## src/rtl/mem_arb_pkg.sv

```systemverilog
// Shared types and helpers for the fetch/load-store memory port arbiter.
package mem_arb_pkg;

  typedef enum logic [1:0] {
    IDLE   = 2'd0,
    ACCESS = 2'd1,
    RESP   = 2'd2
  } state_t;

  localparam logic [1:0] SZ_B = 2'b00;
  localparam logic [1:0] SZ_H = 2'b01;
  localparam logic [1:0] SZ_W = 2'b10;
  localparam logic [1:0] SZ_D = 2'b11;

  // Only the low three address bits matter for natural alignment up to 8 bytes.
  function automatic logic is_aligned(input logic [2:0] addr, input logic [1:0] size);
    logic ok;
    ok = 1'b1;
    case (size)
      SZ_B:    ok = 1'b1;
      SZ_H:    ok = (addr[0] == 1'b0);
      SZ_W:    ok = (addr[1:0] == 2'b00);
      SZ_D:    ok = (addr == 3'b000);
      default: ok = 1'b1;
    endcase
    return ok;
  endfunction

endpackage

```

## src/rtl/mem_port_arbiter_rr_pick2.sv

```systemverilog
// Two-way round-robin chooser: on collision, picks the port that did not win last.
module rr_pick2 (
  input  logic req0,
  input  logic req1,
  input  logic last,
  output logic pick,
  output logic any
);

  assign any  = req0 | req1;
  assign pick = (req0 & req1) ? ~last : req1;

endmodule

```

## src/rtl/mem_port_arbiter.sv

```systemverilog
// Shares one memory port between instruction fetch (port 0) and load/store (port 1),
// with alignment checking and a fixed wait-state count per access.
module mem_port_arbiter
  import mem_arb_pkg::*;
#(
  parameter int AW          = 64,
  parameter int DW          = 64,
  parameter int WAIT_CYCLES = 1
) (
  input  logic          clk,
  input  logic          reset,
  input  logic          req0,
  input  logic [AW-1:0] addr0,
  input  logic          we0,
  input  logic [DW-1:0] wdata0,
  input  logic [1:0]    size0,
  input  logic          req1,
  input  logic [AW-1:0] addr1,
  input  logic          we1,
  input  logic [DW-1:0] wdata1,
  input  logic [1:0]    size1,
  output logic          gnt0,
  output logic          gnt1,
  output logic          rvalid0,
  output logic          rvalid1,
  output logic [DW-1:0] rdata0,
  output logic [DW-1:0] rdata1,
  output logic          err0,
  output logic          err1,
  output logic          busy,
  output logic [AW-1:0] mem_addr,
  output logic          mem_we,
  output logic [DW-1:0] mem_wd,
  output logic [1:0]    mem_size,
  input  logic [DW-1:0] mem_rd
);

  localparam int CW = (WAIT_CYCLES > 1) ? $clog2(WAIT_CYCLES) : 1;

  state_t          state, state_nxt;
  logic            last_gnt;
  logic [CW-1:0]   cnt;
  logic [AW-1:0]   addr_q;
  logic            we_q;
  logic [DW-1:0]   wd_q;
  logic [1:0]      size_q;
  logic            port_q;
  logic            err_q;
  logic [DW-1:0]   rdata_q;

  logic            pick, any, grant;
  logic [AW-1:0]   sel_addr;
  logic            sel_we;
  logic [DW-1:0]   sel_wd;
  logic [1:0]      sel_size;
  logic            sel_ok;

  rr_pick2 u_pick (
    .req0 (req0),
    .req1 (req1),
    .last (last_gnt),
    .pick (pick),
    .any  (any)
  );

  assign sel_addr = pick ? addr1  : addr0;
  assign sel_we   = pick ? we1    : we0;
  assign sel_wd   = pick ? wdata1 : wdata0;
  assign sel_size = pick ? size1  : size0;
  assign sel_ok   = is_aligned(sel_addr[2:0], sel_size);
  assign grant    = (state == IDLE) && any;

  always_comb begin
    state_nxt = state;
    gnt0      = 1'b0;
    gnt1      = 1'b0;
    rvalid0   = 1'b0;
    rvalid1   = 1'b0;
    rdata0    = '0;
    rdata1    = '0;
    err0      = 1'b0;
    err1      = 1'b0;
    mem_we    = 1'b0;
    case (state)
      IDLE: begin
        if (grant) begin
          gnt0      = ~pick;
          gnt1      = pick;
          state_nxt = sel_ok ? ACCESS : RESP;
        end
      end
      ACCESS: begin
        // Single write strobe, placed in the last wait cycle.
        mem_we = we_q && (cnt == '0);
        if (cnt == '0) state_nxt = RESP;
      end
      RESP: begin
        rvalid0   = ~port_q;
        rvalid1   = port_q;
        rdata0    = port_q ? '0 : rdata_q;
        rdata1    = port_q ? rdata_q : '0;
        err0      = ~port_q & err_q;
        err1      = port_q & err_q;
        state_nxt = IDLE;
      end
      default: state_nxt = IDLE;
    endcase
  end

  always_ff @(posedge clk or posedge reset) begin
    if (reset) begin
      state    <= IDLE;
      last_gnt <= 1'b0;
      cnt      <= '0;
      addr_q   <= '0;
      we_q     <= 1'b0;
      wd_q     <= '0;
      size_q   <= '0;
      port_q   <= 1'b0;
      err_q    <= 1'b0;
      rdata_q  <= '0;
    end else begin
      state <= state_nxt;
      case (state)
        IDLE: begin
          if (grant) begin
            addr_q   <= sel_addr;
            we_q     <= sel_we;
            wd_q     <= sel_wd;
            size_q   <= sel_size;
            port_q   <= pick;
            last_gnt <= pick;
            err_q    <= ~sel_ok;
            rdata_q  <= '0;
            cnt      <= sel_ok ? CW'(WAIT_CYCLES - 1) : '0;
          end
        end
        ACCESS: begin
          if (cnt != '0) cnt <= cnt - CW'(1);
          else           rdata_q <= we_q ? '0 : mem_rd;
        end
        default: ;
      endcase
    end
  end

  assign busy     = (state != IDLE);
  assign mem_addr = addr_q;
  assign mem_wd   = wd_q;
  assign mem_size = size_q;

endmodule
```

## config.mk

```make
export PLATFORM = asap7
export DESIGN_NAME = mem_port_arbiter
export DESIGN_NICKNAME = d
export VERILOG_FILES = /design/src/rtl/mem_arb_pkg.sv /design/src/rtl/mem_port_arbiter_rr_pick2.sv /design/src/rtl/mem_port_arbiter.sv
export SDC_FILE = /design/constraint.sdc
export NUM_CORES = 1
export LEC_CHECK = 0
export BUFFER_PORTS_ARGS = -buffer_cell BUFx2_ASAP7_75t_R
export CAP_MARGIN = 20
export CORE_ASPECT_RATIO = 0.5
export CORE_UTILIZATION = 53
export CORNER = BC
export DETAILED_ROUTE_END_ITERATION = 10
export PLACE_DENSITY = 0.88
export SLEW_MARGIN = 15
export SYNTH_ARGS = -nofsm -noshare
export SYNTH_HDL_FRONTEND = slang
export SYNTH_HIERARCHICAL = 1
export SYNTH_MINIMUM_KEEP_SIZE = 0
export SYNTH_SLANG_ARGS = --single-unit
```

## constraint.sdc

```tcl
# times in ps, capacitances in fF
create_clock -name clk -period 690 [get_ports clk]
set_clock_uncertainty 20 [all_clocks]
set_input_delay 138 -clock clk [delete_from_list [all_inputs] [get_ports clk]]
set_output_delay 138 -clock clk [all_outputs]
set_load 5 [all_outputs]
```

## asap7_excerpts/config.mk

```make
# Excerpt of asap7/config.mk
# A value set with ?= is a default, which the design's own settings replace.
export DONT_USE_CELLS          = *x1p*_ASAP7* *xp*_ASAP7*
export DONT_USE_CELLS          += SDF* ICG*
export IO_PLACER_H             ?= M4
export IO_PLACER_V             ?= M5
export MIN_ROUTING_LAYER       ?= M2
export MIN_CLK_ROUTING_LAYER   ?= M4
export MAX_ROUTING_LAYER       ?= M7
```

## asap7_excerpts/tech.lef

```lef
# Excerpt of asap7/lef/asap7_tech_1x_201209.lef
LAYER M1
  TYPE ROUTING ;
  DIRECTION VERTICAL ;
  PITCH 0.036 ;
  WIDTH 0.018 ;
END M1
LAYER M2
  TYPE ROUTING ;
  DIRECTION HORIZONTAL ;
  WIDTH 0.018 ;
  PITCH 0.045 0.036 ;
END M2
LAYER M3
  TYPE ROUTING ;
  DIRECTION VERTICAL ;
  PITCH 0.036 ;
  WIDTH 0.018 ;
END M3
LAYER M4
  TYPE ROUTING ;
  DIRECTION HORIZONTAL ;
  PITCH 0.048 ;
  WIDTH 0.024 ;
END M4
LAYER M5
  TYPE ROUTING ;
  DIRECTION VERTICAL ;
  PITCH 0.048 ;
  WIDTH 0.024 ;
END M5
LAYER M6
  TYPE ROUTING ;
  DIRECTION HORIZONTAL ;
  PITCH 0.064 ;
  WIDTH 0.032 ;
END M6
LAYER M7
  TYPE ROUTING ;
  DIRECTION VERTICAL ;
  PITCH 0.064 ;
  WIDTH 0.032 ;
  TYPE ROUTING ;
  DIRECTION VERTICAL ;
END M7
# Excerpt of asap7/lef/asap7sc7p5t_28_R_1x_220121a.lef
SITE asap7sc7p5t
  CLASS CORE ;
  SIZE 0.054 BY 0.270 ;
END asap7sc7p5t
```

## asap7_excerpts/setRC.tcl

```tcl
# Excerpt of asap7/setRC.tcl
# kohm/um and fF/um, for estimates until the routed wires are extracted.
set_layer_rc -layer M2 -resistance 4.62311E-02 -capacitance 1.84542E-01
set_layer_rc -layer M3 -resistance 3.63251E-02 -capacitance 1.53955E-01
set_layer_rc -layer M4 -resistance 2.03083E-02 -capacitance 1.89434E-01
set_layer_rc -layer M5 -resistance 1.93005E-02 -capacitance 1.71593E-01
set_layer_rc -layer M6 -resistance 1.18619E-02 -capacitance 1.76146E-01
set_layer_rc -layer M7 -resistance 1.25311E-02 -capacitance 1.47030E-01
set_wire_rc -signal -resistance 3.23151E-02 -capacitance 1.73323E-01
set_wire_rc -clock -resistance 5.13971E-02 -capacitance 1.44549E-01
```

## asap7_excerpts/cells.lib

```liberty
/* An excerpt, not the whole library; the values are those that the flow read. Cells: for some kinds
   of gate, the type with the most instances after synthesis of the first run. It also covers part
   of the worst setup path after layout of the first run. Delay tables are given for some arcs of
   that path, cut to the rows and columns near its slews and loads. Units and nominal conditions,
   the same in each file, are given once. Everything else is left out. */
/* asap7/lib/NLDM/asap7sc7p5t_AO_RVT_FF_nldm_211120.lib.gz */
library (asap7sc7p5t_AO_RVT_FF_nldm_211120) {
  delay_model : table_lookup;
  capacitive_load_unit (1,ff);
  leakage_power_unit : "1pW";
  time_unit : "1ps";
  voltage_unit : "1V";
  input_threshold_pct_fall : 50;
  input_threshold_pct_rise : 50;
  nom_temperature : 0;
  nom_voltage : 0.77;
  output_threshold_pct_fall : 50;
  output_threshold_pct_rise : 50;
  slew_lower_threshold_pct_fall : 10;
  slew_lower_threshold_pct_rise : 10;
  slew_upper_threshold_pct_fall : 90;
  slew_upper_threshold_pct_rise : 90;
  operating_conditions (PVT_0P77V_0C) {
    process : 1;
    temperature : 0;
    voltage : 0.77;
  }
  cell (AOI21x1_ASAP7_75t_R) {
    area : 0.11664;
    leakage_power () {
      value : 80.7926;
    }
    pin (Y) {
      direction : output;
      function : "(!A1 * !B) + (!A2 * !B)";
      max_capacitance : 23.04;
    }
    pin (A1) {
      direction : input;
      capacitance : 1.23979;
    }
    pin (A2) {
      direction : input;
      capacitance : 1.08977;
    }
    pin (B) {
      direction : input;
      capacitance : 1.24162;
    }
  }
}
/* asap7/lib/NLDM/asap7sc7p5t_INVBUF_RVT_FF_nldm_220122.lib.gz */
library (asap7sc7p5t_INVBUF_RVT_FF_nldm_211120) {
  lu_table_template (delay_template_7x7_x1) {
    variable_1 : input_net_transition;
    variable_2 : total_output_net_capacitance;
  }
  cell (BUFx2_ASAP7_75t_R) {
    area : 0.0729;
    pin (Y) {
      direction : output;
      function : "A";
      max_capacitance : 92.16;
      timing () {
        related_pin : "A";
        timing_sense : positive_unate;
        timing_type : combinational;
        cell_rise (delay_template_7x7_x1) {
          index_1 ("20, 40, 80");
          index_2 ("1.44, 2.88, 5.76");
          values ( \
            "17.1077, 19.4002, 23.4934", \
            "20.8177, 23.184, 27.2907", \
            "25.6039, 28.1015, 32.3042" \
          );
        }
      }
    }
    pin (A) {
      direction : input;
      capacitance : 0.577042;
    }
  }
  cell (BUFx3_ASAP7_75t_R) {
    area : 0.08748;
    pin (Y) {
      direction : output;
      function : "A";
      max_capacitance : 92.16;
      timing () {
        related_pin : "A";
        timing_sense : positive_unate;
        timing_type : combinational;
        cell_fall (delay_template_7x7_x1) {
          index_1 ("40, 80, 160, 320");
          index_2 ("23.04, 46.08, 92.16");
          values ( \
            "40.0614, 57.9568, 93.6266", \
            "47.0131, 64.9496, 100.498", \
            "56.6964, 74.5096, 110.114", \
            "71.0156, 88.8578, 124.479" \
          );
        }
      }
    }
    pin (A) {
      direction : input;
      capacitance : 0.693513;
    }
  }
  cell (INVx1_ASAP7_75t_R) {
    area : 0.04374;
    leakage_power () {
      value : 32.6162;
    }
    pin (Y) {
      direction : output;
      function : "!A";
      max_capacitance : 46.08;
      timing () {
        related_pin : "A";
        timing_sense : negative_unate;
        timing_type : combinational;
        cell_rise (delay_template_7x7_x1) {
          index_1 ("40, 80, 160");
          index_2 ("0.72, 1.44, 2.88");
          values ( \
            "11.5826, 15.3862, 21.4407", \
            "15.5679, 20.7902, 28.861", \
            "21.3729, 28.3053, 39.0587" \
          );
        }
        cell_fall (delay_template_7x7_x1) {
          index_1 ("10, 20, 40");
          index_2 ("2.88, 5.76");
          values ( \
            "11.3697, 17.9746", \
            "14.3589, 21.2492", \
            "18.6943, 27.2499" \
          );
        }
      }
    }
    pin (A) {
      direction : input;
      capacitance : 0.683716;
    }
  }
}
/* asap7/lib/NLDM/asap7sc7p5t_SIMPLE_RVT_FF_nldm_211120.lib.gz */
library (asap7sc7p5t_SIMPLE_RVT_FF_nldm_250407) {
  lu_table_template (delay_template_7x7) {
    variable_1 : input_net_transition;
    variable_2 : total_output_net_capacitance;
  }
  cell (NOR2x1_ASAP7_75t_R) {
    area : 0.08748;
    cell_leakage_power : 45.8729;
    leakage_power () {
      value : 45.8729;
    }
    pin (Y) {
      direction : output;
      function : "(!A * !B)";
      max_capacitance : 46.08;
    }
    pin (A) {
      direction : input;
      capacitance : 1.08944;
    }
    pin (B) {
      direction : input;
      capacitance : 1.10419;
    }
  }
  cell (OR3x2_ASAP7_75t_R) {
    area : 0.10206;
    pin (Y) {
      direction : output;
      function : "(A) + (B) + (C)";
      max_capacitance : 92.16;
      timing () {
        related_pin : "C";
        timing_sense : positive_unate;
        timing_type : combinational;
        cell_fall (delay_template_7x7) {
          index_1 ("20, 40, 80");
          index_2 ("23.04, 46.08");
          values ( \
            "56.7753, 83.8553", \
            "59.8987, 86.976", \
            "65.0995, 92.2696" \
          );
        }
      }
    }
    pin (A) {
      direction : input;
      capacitance : 0.654571;
    }
    pin (B) {
      direction : input;
      capacitance : 0.613134;
    }
    pin (C) {
      direction : input;
      capacitance : 0.643408;
    }
  }
}
/* asap7/lib/NLDM/asap7sc7p5t_SEQ_RVT_FF_nldm_220123.lib */
library (asap7sc7p5t_SEQ_RVT_FF_nldm_220123) {
  lu_table_template (delay_template_7x7) {
    variable_1 : input_net_transition;
    variable_2 : total_output_net_capacitance;
  }
  cell (DFFASRHQNx1_ASAP7_75t_R) {
    area : 0.37908;
    leakage_power () {
      value : 190.671;
    }
    pin (QN) {
      direction : output;
      function : "IQN";
      max_capacitance : 46.08;
      timing () {
        related_pin : "CLK";
        timing_sense : non_unate;
        timing_type : rising_edge;
        cell_rise (delay_template_7x7) {
          index_1 ("10, 20");
          index_2 ("1.44, 2.88, 5.76, 11.52");
          values ( \
            "42.001, 47.8334, 57.5094, 74.0094", \
            "44.7092, 50.5411, 60.2201, 76.7139" \
          );
        }
      }
    }
    pin (CLK) {
      direction : input;
      capacitance : 0.503152;
    }
    pin (D) {
      direction : input;
      capacitance : 0.623429;
    }
    pin (RESETN) {
      direction : input;
      capacitance : 0.802909;
    }
    pin (SETN) {
      direction : input;
      capacitance : 1.16446;
    }
    ff (IQN,IQNN) {
      clear : "!SETN";
      clocked_on : "CLK";
      next_state : "!D";
      preset : "!RESETN";
    }
  }
}
```

-- Word level (Yosys, flattened, before mapping)
Cells that the tools add are included.
- output and inout port bits: 266
- register bits: 200
- eq/ne operators: 7
- reductions and logical operators: 12
- bitwise gates (word level): 9
- add/sub/neg operators: 1
- multiplexer cells: 30
- operators with widths (cell ; count):
    $mux W64 ; 9
    $pmux W64 S2 ; 1
    $mux W1 ; 13
    $mux W2 ; 4
    $eq A2 B2 Y1 const B ; 3
    $logic_not A2 Y1 ; 3
    $reduce_and A2 Y1 ; 3
    $not A1 Y1 ; 5
    $eq A2 B1 Y1 const B ; 2
    $ne A2 B2 Y1 const B ; 2
    $pmux W1 S4 ; 1
    $pmux W2 S2 ; 1
    $reduce_bool A2 Y1 ; 2
    $and A1 B1 Y1 ; 3
    $logic_not A3 Y1 ; 1
    $reduce_and A3 Y1 ; 1
    $logic_and A1 B1 Y1 ; 2
    $pmux W1 S2 ; 1
    $or A1 B1 Y1 ; 1
    $sub A1 B1 Y1 const B ; 1

-- Longest topological paths before layout
Gate-level depths: netlist of the first run.
- word-level depth: 8
- gate-level depth with buffers: 8

-- Cells and area by module
The synthesis of the first run kept the hierarchy.
- modules (own cells, without submodules) (module ; area each (um^2) ; cells each ; times used):
    mem_port_arbiter ; 163.486 ; 1238 ; 1
    rr_pick2 ; 0.262 ; 3 ; 1

-- Worst setup path before layout of the first run
Ideal clock, no wire load.
- path kind: input port to output port
- start: input req1
- end: output gnt0
- required time: 532.0 ps
- path slack: 300.6 ps
- cell stages on the path: 6
- arrival time: 231.4 ps
- path through: INVx2 > AOI21x1 > BUFx3 > BUFx3 > BUFx2 > NOR2x1
- word-level cells in the longest chain between the ends: 5
- elaborated cells between the ends (all ways): 7
- classes of those cells: mux (3); bitwise (3); reduce/logical (1)
- ends and longest elaborated chain (element ; line ; RTL):
    start: declaration ; mem_port_arbiter.sv:17 ; input logic req1,
    $and A1 B1 Y1 ; mem_port_arbiter_rr_pick2.sv:11 ; assign pick = (req0 & req1) ? ~last : req1;
    $mux W1 (*) ; mem_port_arbiter_rr_pick2.sv:11 ;
    net pick ; mem_port_arbiter.sv:51 ; logic pick, any, grant;
    $not A1 Y1 (*) ; mem_port_arbiter.sv:87 ; gnt0 = ~pick;
    $mux W1 (*) ; mem_port_arbiter.sv:86 ; if (grant) begin
    $mux W1 (*) ; mem_port_arbiter.sv:84 ; case (state)
    end: declaration ; mem_port_arbiter.sv:22 ; output logic gnt0,
Mark *: on every way through the listed nets, which the timed path passes. The rest lies on a longest branch.

-- Worst setup path in the final report of the first run
- start: register state[0]
- end: output rvalid1
- word-level cells in the longest chain between the ends: 2
- ends and longest elaborated chain (element ; line ; RTL):
    start: declaration ; mem_port_arbiter.sv:40 ; state_t state, state_nxt;
    start signal: assignment ; mem_port_arbiter.sv:123 ; state <= state_nxt;
    $eq A2 B2 Y1 ; mem_port_arbiter.sv:84 ;
    $mux W1 ; mem_port_arbiter.sv:84 ;
    end: declaration ; mem_port_arbiter.sv:25 ; output logic rvalid1,
No other way between the ends.

-- Cells and area after synthesis of the first run, for the excerpt's cell types
- cells by type (library cell ; count ; area of all instances (um^2)):
    INVx1 ; 333 ; 14.565
    DFFASRHQNx1 ; 199 ; 75.437
    NOR2x1 ; 135 ; 11.810
    AOI21x1 ; 134 ; 15.630
    BUFx2 ; 52 ; 3.791
    BUFx3 ; 17 ; 1.487
    other types (17) ; 371 ; 41.028
    total ; 1241 ; 163.748

-- Cell delays on the worst setup path of the routed design of the first run
Extracted parasitics: loads include the wires, and delays are computed at the effective capacitance, not at the whole load.
- path kind: flip-flop to output port
- launch clock arrival: 57.1 ps
- arcs (library cell ; pins ; transitions ; wire delay to the input (ps) ; slew at the input (ps) ; fanout ; load capacitance (fF) ; cell delay (ps) ; output arrival (ps)):
    DFFASRHQNx1 ; CLK -> QN ; rise -> rise ; 0.0 ; 11.9 ; 3 ; 4.65 ; 54.0 ; 111.1
    INVx1 ; A -> Y ; rise -> fall ; 0.6 ; 39.4 ; 5 ; 4.31 ; 22.7 ; 134.4
    OR3x2 ; C -> Y ; fall -> fall ; 0.2 ; 30.6 ; 26 ; 33.51 ; 58.6 ; 193.2
    BUFx3 ; A -> Y ; fall -> fall ; 14.8 ; 110.4 ; 41 ; 49.17 ; 58.3 ; 266.2
    INVx1 ; A -> Y ; fall -> rise ; 23.2 ; 118.3 ; 1 ; 0.71 ; 18.3 ; 307.6
    BUFx2 ; A -> Y ; rise -> rise ; 0.1 ; 22.7 ; 1 ; 5.14 ; 22.9 ; 330.5
- arrival time: 331.0 ps
- required time: 532.0 ps
- path slack: 201.0 ps

==> impl_results.md, run 1 <==
* Syn avg cell area at 0.132 sq um
* Final hold vios at 0
* GRT overflow at 0
* CTS HTree Levels at 4
* Total Die Area at roughly 390 sq um
* I/O pins at 596
* Die Width at 26.9 um
* Largest family of logic cells by synthesized area: compound AO/OA/AOI/OAI gates
* Initial Utilization at 54.4%
* Most frequent cells in the layout: BUFx2, INVx1, DFFASRHQNx1, TIEHIx1, NOR2x1
* Row cnt at 45
* Area of the mapped netlist at 164 sq um
* Post-synthesis compound-gate area fraction at 23.9%
* WP buf/inv at 4
* Critical path, cell by cell: INVx1, OR3x2, BUFx3, INVx1, BUFx2
* TritonCTS Buffers at 17
* Hold WC Path Type: flip-flop to flip-flop
* Critical path arrival at roughly 330 ps
* Critical Path End Type: output pin
* WL/cell at ~2.2 um
* Via count at 14100
* Failing checks: slew limit
* Critical path's most frequent cell: INVx1
* Max Freq at 2.05 GHz
* Clock Path Buffers at 2
* Leakage at 103 nW
* Largest net degree at the start of global routing at 136
* Warning count from the yosys run at 33
* DRC Markers at 0
* Core ar. at 301 sq um
* Vias in the first global route at approximately 13000
* Area leader, netlist: DFFASRHQNx1
* First-pass GRT wire length at 6.97 mm
* Adder-Cell Fraction of Synth Area at 0%
* Post-CTS Setup Repair Bufs at 0
* Final ANT Viol Nets at 0
* Synthesized flop and latch total at approximately 200
* Initial DRC Count at 336
* CTS Sinks at between 150 and 200
* Crit path largest cell delay at 59 ps
* Startpoint Class: flip-flop
* Pre-Repair DR Iteration Count at 6
* Worst path top cell family by delay: buffers and inverters
* Max-slew violation count at 50
* Unrepaired setup endpoints after global routing: no
* Pwr dens at 11200 nW/um^2
* Top-area cell type share of the netlist area at about 46%
* Slew margin rel. at -11.8%
* Slowest cell on the critical path: OR3x2
* Fin crit share at 70.9%
* Clock Latency Late Sink at about 58 ps
* Post-synthesis xor/xnor area fraction at 0%
* Global placement routability congestion at 0.622
* Synth area leaders: DFFASRHQNx1, AOI21x1, OA211x2
* Max VDD drop at 3820 uV
* Placed inst area at 209 sq um
* Worst slew pin tran at 358 ps
* All-Layer GR Usage at 14.2%
* Setup TNS at 0 ps
* Port-buffer cells at 595
* Core Util, Final at 72.6%
* Via density at 6.78
* Seq/Total Area, Yosys at a little under half
* Cells after Synth at 1241
* Resized Gates After CTS at 0
* Final Setup Violations at 0
* Non-Filler Cell Area, Final at 219 sq um
* Fraction of layout cells with a size suffix above 1 at 39.3%
* CP Class: flip-flop to output pin
* Area delta synth->final at 33.5%
* Detailed Route WL at approximately 4.6 mm
* # diodes at 0
* Most common cell after layout, fill and taps aside: BUFx2
* Max_cap viols at 0
* Nets at 2300
* Required @ worst endpoint at 532 ps
* Cts hold-fix bufs at 0
* Status: complete, but fails checks
* Post-DP HPWL at 3.63 mm
* CP max FO at 41
* Area share of and/or/nand/nor cells after synthesis at 14.9%
* Cell variety after synth at 23
* Chip height at 14.4 um
* CTS root buf: BUFx8
* Clock-pin slew on the worst setup and hold paths at roughly 12 ps
* Fin crit period at 489 ps
* Clock tree from TritonCTS: done
## per-stage QoR
stage / std cells / power (mW) / hold slack (ps) / worst slack [ps]
after global placement: 2038 / 2.00 / 18.9 / 215
after detailed placement: 2039 / 2.01 / 19.2 / 221
after floorplan: 1439 / 1.77 / 18.0 / 156
after global routing: 2073 / 2.53 / 19.8 / 187
after CTS: 2071 / 2.45 / 19.4 / 208
final: 2073 / 2.46 / 19.2 / 201
## layer usage
metal  vias to the layer above  wire, um  global-route usage [%]
M1                        5165         -                       -
M5                           0       578                    9.78
M3                        1296      2170                    27.8
M7                           -         0                       0
M6                           0         0                       0
M2                        7079      1300                    27.7
M4                         510       583                    5.23
## state kept, by name, indices dropped and copies added (netlist names)
register and cells:
err_q 1, mem_addr 64, mem_size 2, mem_wd 64, port_q 1, rdata_q 64
state 2, we_q 1
## cells by family after synthesis
| group | Yosys count |
|---|---|
| other cells | 1 |
| compound gates | 335 |
| buf+inv | 429 |
| flops | 199 |
| simple gates | 277 |
## final cells by class
class	instances	area (sq um)
timing repair buffer	607	45.1
inverter	334	14.7
multi-input combinational	612	63.6
tie	199	8.70
tap	90	2.62
clock inverter	14	3.09
fill	1655	82.6
clock buffer	18	5.38
sequential	199	75.4
## worst register-to-register path: cells and delay by family, from the launching register on
kind,cells,stage delay [ps]
AND/OR/NAND/NOR,1,159
flip-flops,1,49
AO/OA/AOI/OAI,3,61
buffers and inverters,3,69
## power by group
group,switching [mW],internal (mW)
sequential,0.166,0.666
clock,0.202,0.241
combinational,0.745,0.437
## final timing paths
path                         startpoint      endpoint  slack [ps]  cells past startpoint
setup / recovery               state[0]       rvalid1         201                      5
hold / removal             mem_addr[13]  mem_addr[13]          19                      1
setup reg to reg                 port_q    mem_wd[63]         326                      7
hold reg to reg            mem_addr[13]  mem_addr[13]          19                      1
max in group asynchronous         reset     mem_wd[4]         410                      3
min in group asynchronous         reset    rdata_q[7]          77                      2
## synthesized netlist by cell type (all sizes together)
cell	n
DFFASRHQN	199
AND3	2
BUF	95
AO32	65
AOI21	134
OA211	130
NAND2	133
INV	334
OR3	3
AOI211	2
OR2	2
NOR2	135
AND2	2
AO21	2
OA21	1
TIEHI	1
OAI21	1
Power figures use the tool's default switching activity.
==> run 2: changes to the inputs <==
--- a/config.mk
+++ b/config.mk
@@ -5,13 +5,14 @@
 export SDC_FILE = /design/constraint.sdc
 export NUM_CORES = 1
 export LEC_CHECK = 0
+export ABC_AREA = 1
 export BUFFER_PORTS_ARGS = -buffer_cell BUFx2_ASAP7_75t_R
 export CAP_MARGIN = 20
 export CORE_ASPECT_RATIO = 0.5
-export CORE_UTILIZATION = 53
+export CORE_UTILIZATION = 44
 export CORNER = BC
 export DETAILED_ROUTE_END_ITERATION = 10
-export PLACE_DENSITY = 0.88
+export PLACE_DENSITY = 0.79
 export SLEW_MARGIN = 15
 export SYNTH_ARGS = -nofsm -noshare
 export SYNTH_HDL_FRONTEND = slang
==> constraint.sdc (replaced) <==
# times in ps, capacitances in fF
create_clock -name clk -period 430 [get_ports clk]
set_clock_uncertainty 20 [all_clocks]
set_input_delay 86 -clock clk [delete_from_list [all_inputs] [get_ports clk]]
set_output_delay 86 -clock clk [all_outputs]
set_load 5 [all_outputs]
==> impl_results.md, run 2 <==
* Status: complete, no violations
* Max Freq at 2.48 GHz
* Max VDD drop at 6340 uV (+66%)
* Most frequent cells in the layout: BUFx2, AND2x2, AO21x1, INVx1
* Async S/R FF share, synth at 100% (unchanged)
* Gate power share at 51.5% (+3.4 points)
* Area delta synth->final at 34.6%
* Sequential fraction of design power at 30.9% (-3.0 points)
* Critical Path End Type: output pin
* Fin crit period at a little over 400 ps
* Slew margin rel. at 21.3% (+33 points)
* Chip height at 15.6 um (+7.9%)
* Nets at 2314 (+0.61%)
* I/O pins at 596 (unchanged)
* Clock power frac at 17.6% (-0.4 points)
* DRC Markers at 0 (unchanged)
* Startpoint Class: flip-flop
* Count leader, synth: AND2x2
* Clock tree from TritonCTS: done
* Synth area leaders: DFFASRHQNx1, AND2x2, AO21x1
* Row cnt at 49 (+8.9%)
* Hold WS at 13.2 ps (-5.97 ps)
* CTS Sinks at 199 (unchanged)
* Setup TNS at 0 ps (unchanged)
* Sw Share at 44.2% (-1.1 points)
* Final Setup Violations at 0 (unchanged)
* Largest net degree at the start of global routing at 91 (-33%)
* Hold WC Path Type: input pin to async pin
* Placed inst area at 210 sq um (about the same)
* Cell variety after synth at 20 (-13%)
* Most frequent cells after synthesis: AND2x2, AO21x1, INVx1, DFFASRHQNx1, NOR2x1
* Vias in the first global route at 12800 (-2.5%)
* Port-buffer cells at 595 (unchanged)
* Cts hold-fix bufs at 0 (unchanged)
* Global placement routability congestion at 0.609 (-2.1%)
* Total Die Area at 453 sq um (+17%)
* Area of the mapped netlist at 162 sq um (-1.2%)
* Pre-CTS WS at 91.6 ps (-130 ps)
* WL/cell at 2.21 um (-1.1%)
* First-pass GRT wire length at 6.95 mm (-0.33%)
* All-Layer GR Usage at 12.2% (-2.0 points)
* Final hold vios at 0 (unchanged)
* Detailed Route WL at 4.69 mm (+1.1%)
* Most common cell after layout, fill and taps aside: BUFx2
* Clock Latency Late Sink at 59 ps (about the same)
* Clock Path Buffers at 2 (unchanged)
* Placed instance count at 2088 (+2.4%)
* Most common flop cell mapped by yosys: DFFASRHQNx1
* TritonCTS Buffers at 17 (unchanged)
* Leakage at 109 nW (+6.6%)
* Top-area cell type share of the netlist area at 46.6% (+0.54 points)
* Worst slew pin tran at 252 ps (-106 ps)
* Cells after Synth at 1248 (+0.56%)
* Via density at 6.49 (-4.2%)
* Required @ worst endpoint at 324 ps (-208 ps)
* Fillers at 2002 (+21%)
* Non-Filler Cell Area, Final at 218 sq um (-0.37%)
* Non-Filler Instances at 2120 (+2.3%)
* Clock-pin slew on the worst setup and hold paths at 15 ps (+4 ps)
* Warning count from the yosys run at 33 (unchanged)
* CTS root buf: BUFx8
* Post-DP HPWL at 3.73 mm (+2.9%)
* # diodes at 0 (unchanged)
* Pwr dens at 18600 nW/um^2 (+65%)
* Resized Gates After CTS at 0 (unchanged)
* Area leader, netlist: DFFASRHQNx1
* Seq/Total Area, Yosys at 46.6% (+0.54 points)
* CP max FO at 66 (+61%)
* Syn avg cell area at 0.130 sq um (-1.7%)
* Pre-Repair DR Iteration Count at 5 (-1)
* Psw at 1.79 mW (+60%)
* Area occupied by multi-input gates at 67.5 sq um (+6.1%)
* Unrepaired setup endpoints after global routing: no
* Post-CTS Setup Repair Bufs at 0 (unchanged)
* P_int at 2.26 mW (+68%)
* Max-slew violation count at 0 (-100%)
* Max_cap viols at 0 (unchanged)
* Critical path arrival at 297 ps (-34 ps)
* CTS HTree Levels at 4 (unchanged)
* Worst Slack Setup Final at 27.3 ps (-174 ps)
* Post-route total power at 4.05 mW (+65%)
* CP Class: flip-flop to output pin
* Die Width at 29.1 um (+8.4%)
* GRT overflow at 0 (unchanged)
* Core ar. at 358 sq um (+19%)
* Via count at 13800 (-2.0%)
* Synthesized flop and latch total at 199 (unchanged)
* Sequential cell area at 75.4 sq um (unchanged)
* Fin crit share at 93.7%
* Final ANT Viol Nets at 0 (unchanged)
* Core Util, Final at 60.8% (-12 points)
* Initial DRC Count at 373 (+11%)
* Initial Utilization at 45.2% (-9.2 points)
* Fraction of layout cells with a size suffix above 1 at 46.7% (+7.4 points)
[run 2: cell types whose count changed in the layout (fill, tap and decap cells not counted), sizes merged, moves of 5 or more]
cell / before / now
BUF: 625 / 630
INV: 341 / 221
NAND2: 133 / 11
AND2: 2 / 260
AOI21: 134 / 3
OA211: 130 / 0
AO21: 2 / 259
[run 2: final cells by class]
class | count | share of cell area [%]
tap | 123 | 1.65
timing repair buffer | 613 | 20.7
clock inverter | 15 | 1.29
clock buffer | 17 | 2.44
tie | 199 | 4.00
inverter | 212 | 4.29
multi-input combinational | 742 | 31.0
sequential | 199 | 34.6
[run 2: cells by family (layout without fill, tap and decap cells)]
group / count (synthesis) / in the layout / synth area share, %
compound gates: 330 / 330 / 19.3
other cells: 1 / 199 / 0.0270
flops: 199 / 199 / 46.6
simple gates: 412 / 412 / 22.3
buf+inv: 306 / 857 / 11.8
[run 2: power groups by stage]
stage          logic [mW]  registers [mW]  clock network, mW
2_1_floorplan        1.72            1.24                  0
3_3_place_gp         2.06            1.26                  0
3_5_place_dp         2.08            1.26                  0
4_1_cts              2.08            1.25              0.718
5_1_grt              2.16            1.27              0.740
6_report             2.08            1.25              0.713
[run 2: path summary, 6_finish.rpt]
check	from	to	slack, ps	cells after the start
max	state[1]	rdata1[11]	27	6
min	reset	rdata_q[11]	13	2
max reg2reg	port_q	state[1]	128	9
min reg2reg	rdata_q[39]	rdata_q[39]	27	2
max in group asynchronous	reset	rdata_q[4]	239	3
min in group clk	mem_rd[1]	rdata_q[1]	17	2
[run 2: layer usage]
| metal | share of wire [%] | vias to the layer above | track usage [%] | wire, um |
|---|---|---|---|---|
| M5 | 15 | 2 | 9.89 | 689 |
| M6 | 0 | 0 | 0 | 0 |
| M3 | 47 | 1090 | 23.9 | 2190 |
| M2 | 30 | 6929 | 23.5 | 1410 |
| M4 | 8.6 | 563 | 3.12 | 403 |
| M1 | - | 5180 | - | - |
| M7 | 0 | - | 0 | 0 |
[run 2: worst max-delay path: stages (launching register included)]
cell,delay (ps)
DFFASRHQNx1,48
INVx1,17
NAND2x1,16
NOR2x1,9
BUFx3,25
AND2x2,45
BUFx2,20
==> run 3: changes to the inputs <==
--- a/config.mk
+++ b/config.mk
@@ -12,6 +12,7 @@
 export CORE_UTILIZATION = 44
 export CORNER = BC
 export DETAILED_ROUTE_END_ITERATION = 10
+export HOLD_SLACK_MARGIN = 15.0
 export PLACE_DENSITY = 0.79
 export SLEW_MARGIN = 15
 export SYNTH_ARGS = -nofsm -noshare
==> impl_results.md, run 3 (same netlist as run 2, synthesis figures left out) <==
* GRT overflow at 0 (unchanged)
* Placed instance count at 2088 (unchanged)
* Clock Latency Late Sink at 59 ps (about the same)
* WL/cell at 2.20 um (-0.49%)
* WHS Path Cells at 2
* CP max FO at 66 (unchanged)
* Non-Filler Instances at 2129 (+0.42%)
* # diodes at 0 (unchanged)
* Initial Utilization at 45.2% (unchanged)
* Fin crit period at 400 ps (-2.94 ps)
* Unrepaired setup endpoints after global routing: no
* Setup TNS at 0 ps (unchanged)
* Via count at 13800 (+0.15%)
* Status: complete, no violations
* Pre-Repair DR Iteration Count at 3 (-2)
* Clock tree from TritonCTS: done
* Detailed Route WL at 4.68 mm (about the same)
* Worst R2R Setup Slack at 128 ps (about the same)
* Clock Path Buffers at 2 (unchanged)
* Worst slew pin tran at 240 ps (-12.0 ps)
* Max_cap viols at 0 (unchanged)
* R2r worst-path depth at 9 (unchanged)
* Worst Hold Launch: mem_rd[6]
* I/O pins at 596 (unchanged)
* All-Layer GR Usage at 12.2% (about the same)
* Required @ worst endpoint at 324 ps (about the same)
* Slew margin rel. at 25.1% (+3.8 points)
* Critical path arrival at 294 ps (-3 ps)
* Critical Path End Type: output pin
* Clock-pin slew on the worst setup and hold paths at 15 ps (about the same)
* Fraction of layout cells with a size suffix above 1 at 47.0% (+0.24 points)
* Total Die Area at 453 sq um (unchanged)
* Pwr dens at 18500 nW/um^2 (-0.28%)
* Fin crit share at 93.0% (-0.68 points)
* Row cnt at 49 (unchanged)
* Post-DP HPWL at 3.73 mm (unchanged)
* Max-slew violation count at 0 (unchanged)
* Largest net degree at the start of global routing at 91 (unchanged)
* Most common cell after layout, fill and taps aside: BUFx2
* Die Width at 29.1 um (unchanged)
* Vias in the first global route at 12900 (+0.29%)
* First-pass GRT wire length at 6.96 mm (+0.13%)
* Hold endpoint: rdata_q[6]
* Core Util, Final at 61.0% (+0.18 points)
* CTS Sinks at 199 (unchanged)
* Global placement routability congestion at 0.609 (unchanged)
* Leakage at 110 nW (+0.36%)
* Max Freq at 2.50 GHz (+0.74%)
* Port-buffer cells at 595 (unchanged)
* Nets at 2323 (+0.39%)
* Fillers at 2006 (+0.20%)
* Chip height at 15.6 um (unchanged)
* Most frequent cells in the layout: BUFx2, AND2x2, AO21x1, INVx1
* Hold WC Path Type: input pin to flip-flop
* Final ANT Viol Nets at 0 (unchanged)
* FF-to-FF Start: port_q
* Final hold vios at 0 (unchanged)
* Via density at 6.47 (-0.27%)
* Area delta synth->final at 35.0%
* Core ar. at 358 sq um (unchanged)
* CTS root buf: BUFx8
* Max VDD drop at 6350 uV (+0.24%)
* CTS HTree Levels at 4 (unchanged)
* CP Class: flip-flop to output pin
* Initial DRC Count at 412 (+10%)
* Final Setup Violations at 0 (unchanged)
* TritonCTS Buffers at 17 (unchanged)
* DRC Markers at 0 (unchanged)
* Worst R2R End: state[1]
* Startpoint Class: flip-flop
## run 3: cell types whose count changed in the layout (fill, tap and decap cells not counted)
cell / delta
BUFx2: +9
## run 3: worst max path at each step
stage,start,end,slack [ps]
2_1_floorplan,req1,gnt0,140
3_3_place_gp,req1,state[1],97
3_5_place_dp,req1,err_q,92
4_1_cts,state[1],rdata1[33],63
5_1_grt,state[1],rdata1[11],31
6_report,state[1],rdata1[11],30
## run 3: power by group
part / switching, mW / internal (mW) / total (mW) / leakage [nW]
clock: 0.327 / 0.385 / 0.712 / 6.69
sequential: 0.195 / 1.06 / 1.25 / 22.0
combinational: 1.27 / 0.817 / 2.08 / 81.1
total: 1.79 / 2.26 / 4.05 / 110
## run 3: per-stage QoR
step                      total power [mW]  hold WS (ps)  setup slack [ps]  area, sq um
after floorplan                       2.96          25.5               140          171
after global placement                3.32          26.4              96.6          210
after detailed placement              3.34          26.9              91.6          210
after CTS                             4.05          15.1              62.8          218
after global routing                  4.16          15.0              31.0          218
final                                 4.05          18.4              30.2          218
## run 3: cell type report
| cell class | instances | area, sq um | share of cell area, % |
|---|---|---|---|
| tie | 199 | 8.70 | 3.98 |
| sequential | 199 | 75.4 | 34.5 |
| timing repair buffer | 622 | 45.8 | 21.0 |
| clock inverter | 15 | 2.81 | 1.29 |
| clock buffer | 17 | 5.31 | 2.43 |
| inverter | 212 | 9.35 | 4.28 |
| multi-input combinational | 742 | 67.5 | 30.9 |
| tap | 123 | 3.59 | 1.64 |
## run 3: worst max-delay path, stage by stage, from the launching register on
cell and delay, ps:
DFFASRHQNx1 48, INVx1 17, NAND2x1 16, NOR2x1 9, BUFx3 27, AND2x2 44, BUFx2 20
## run 3: per-layer routing
metal / share of wire [%] / wire (um) / global-route usage (%)
M2: 30 / 1430 / 23.5
M3: 47 / 2190 / 24.0
M4: 8.3 / 387 / 3.11
M5: 14 / 675 / 9.79
M6: 0 / 0 / 0
M7: 0 / 0 / 0
## run 3: timing repair
item | in CTS | in global routing
setup endpoints to repair | 0 | 0
resized for setup | 0 | 0
hold buffers | 6 | 3
setup buffers | 0 | 0
hold endpoints to repair | 6 | 3
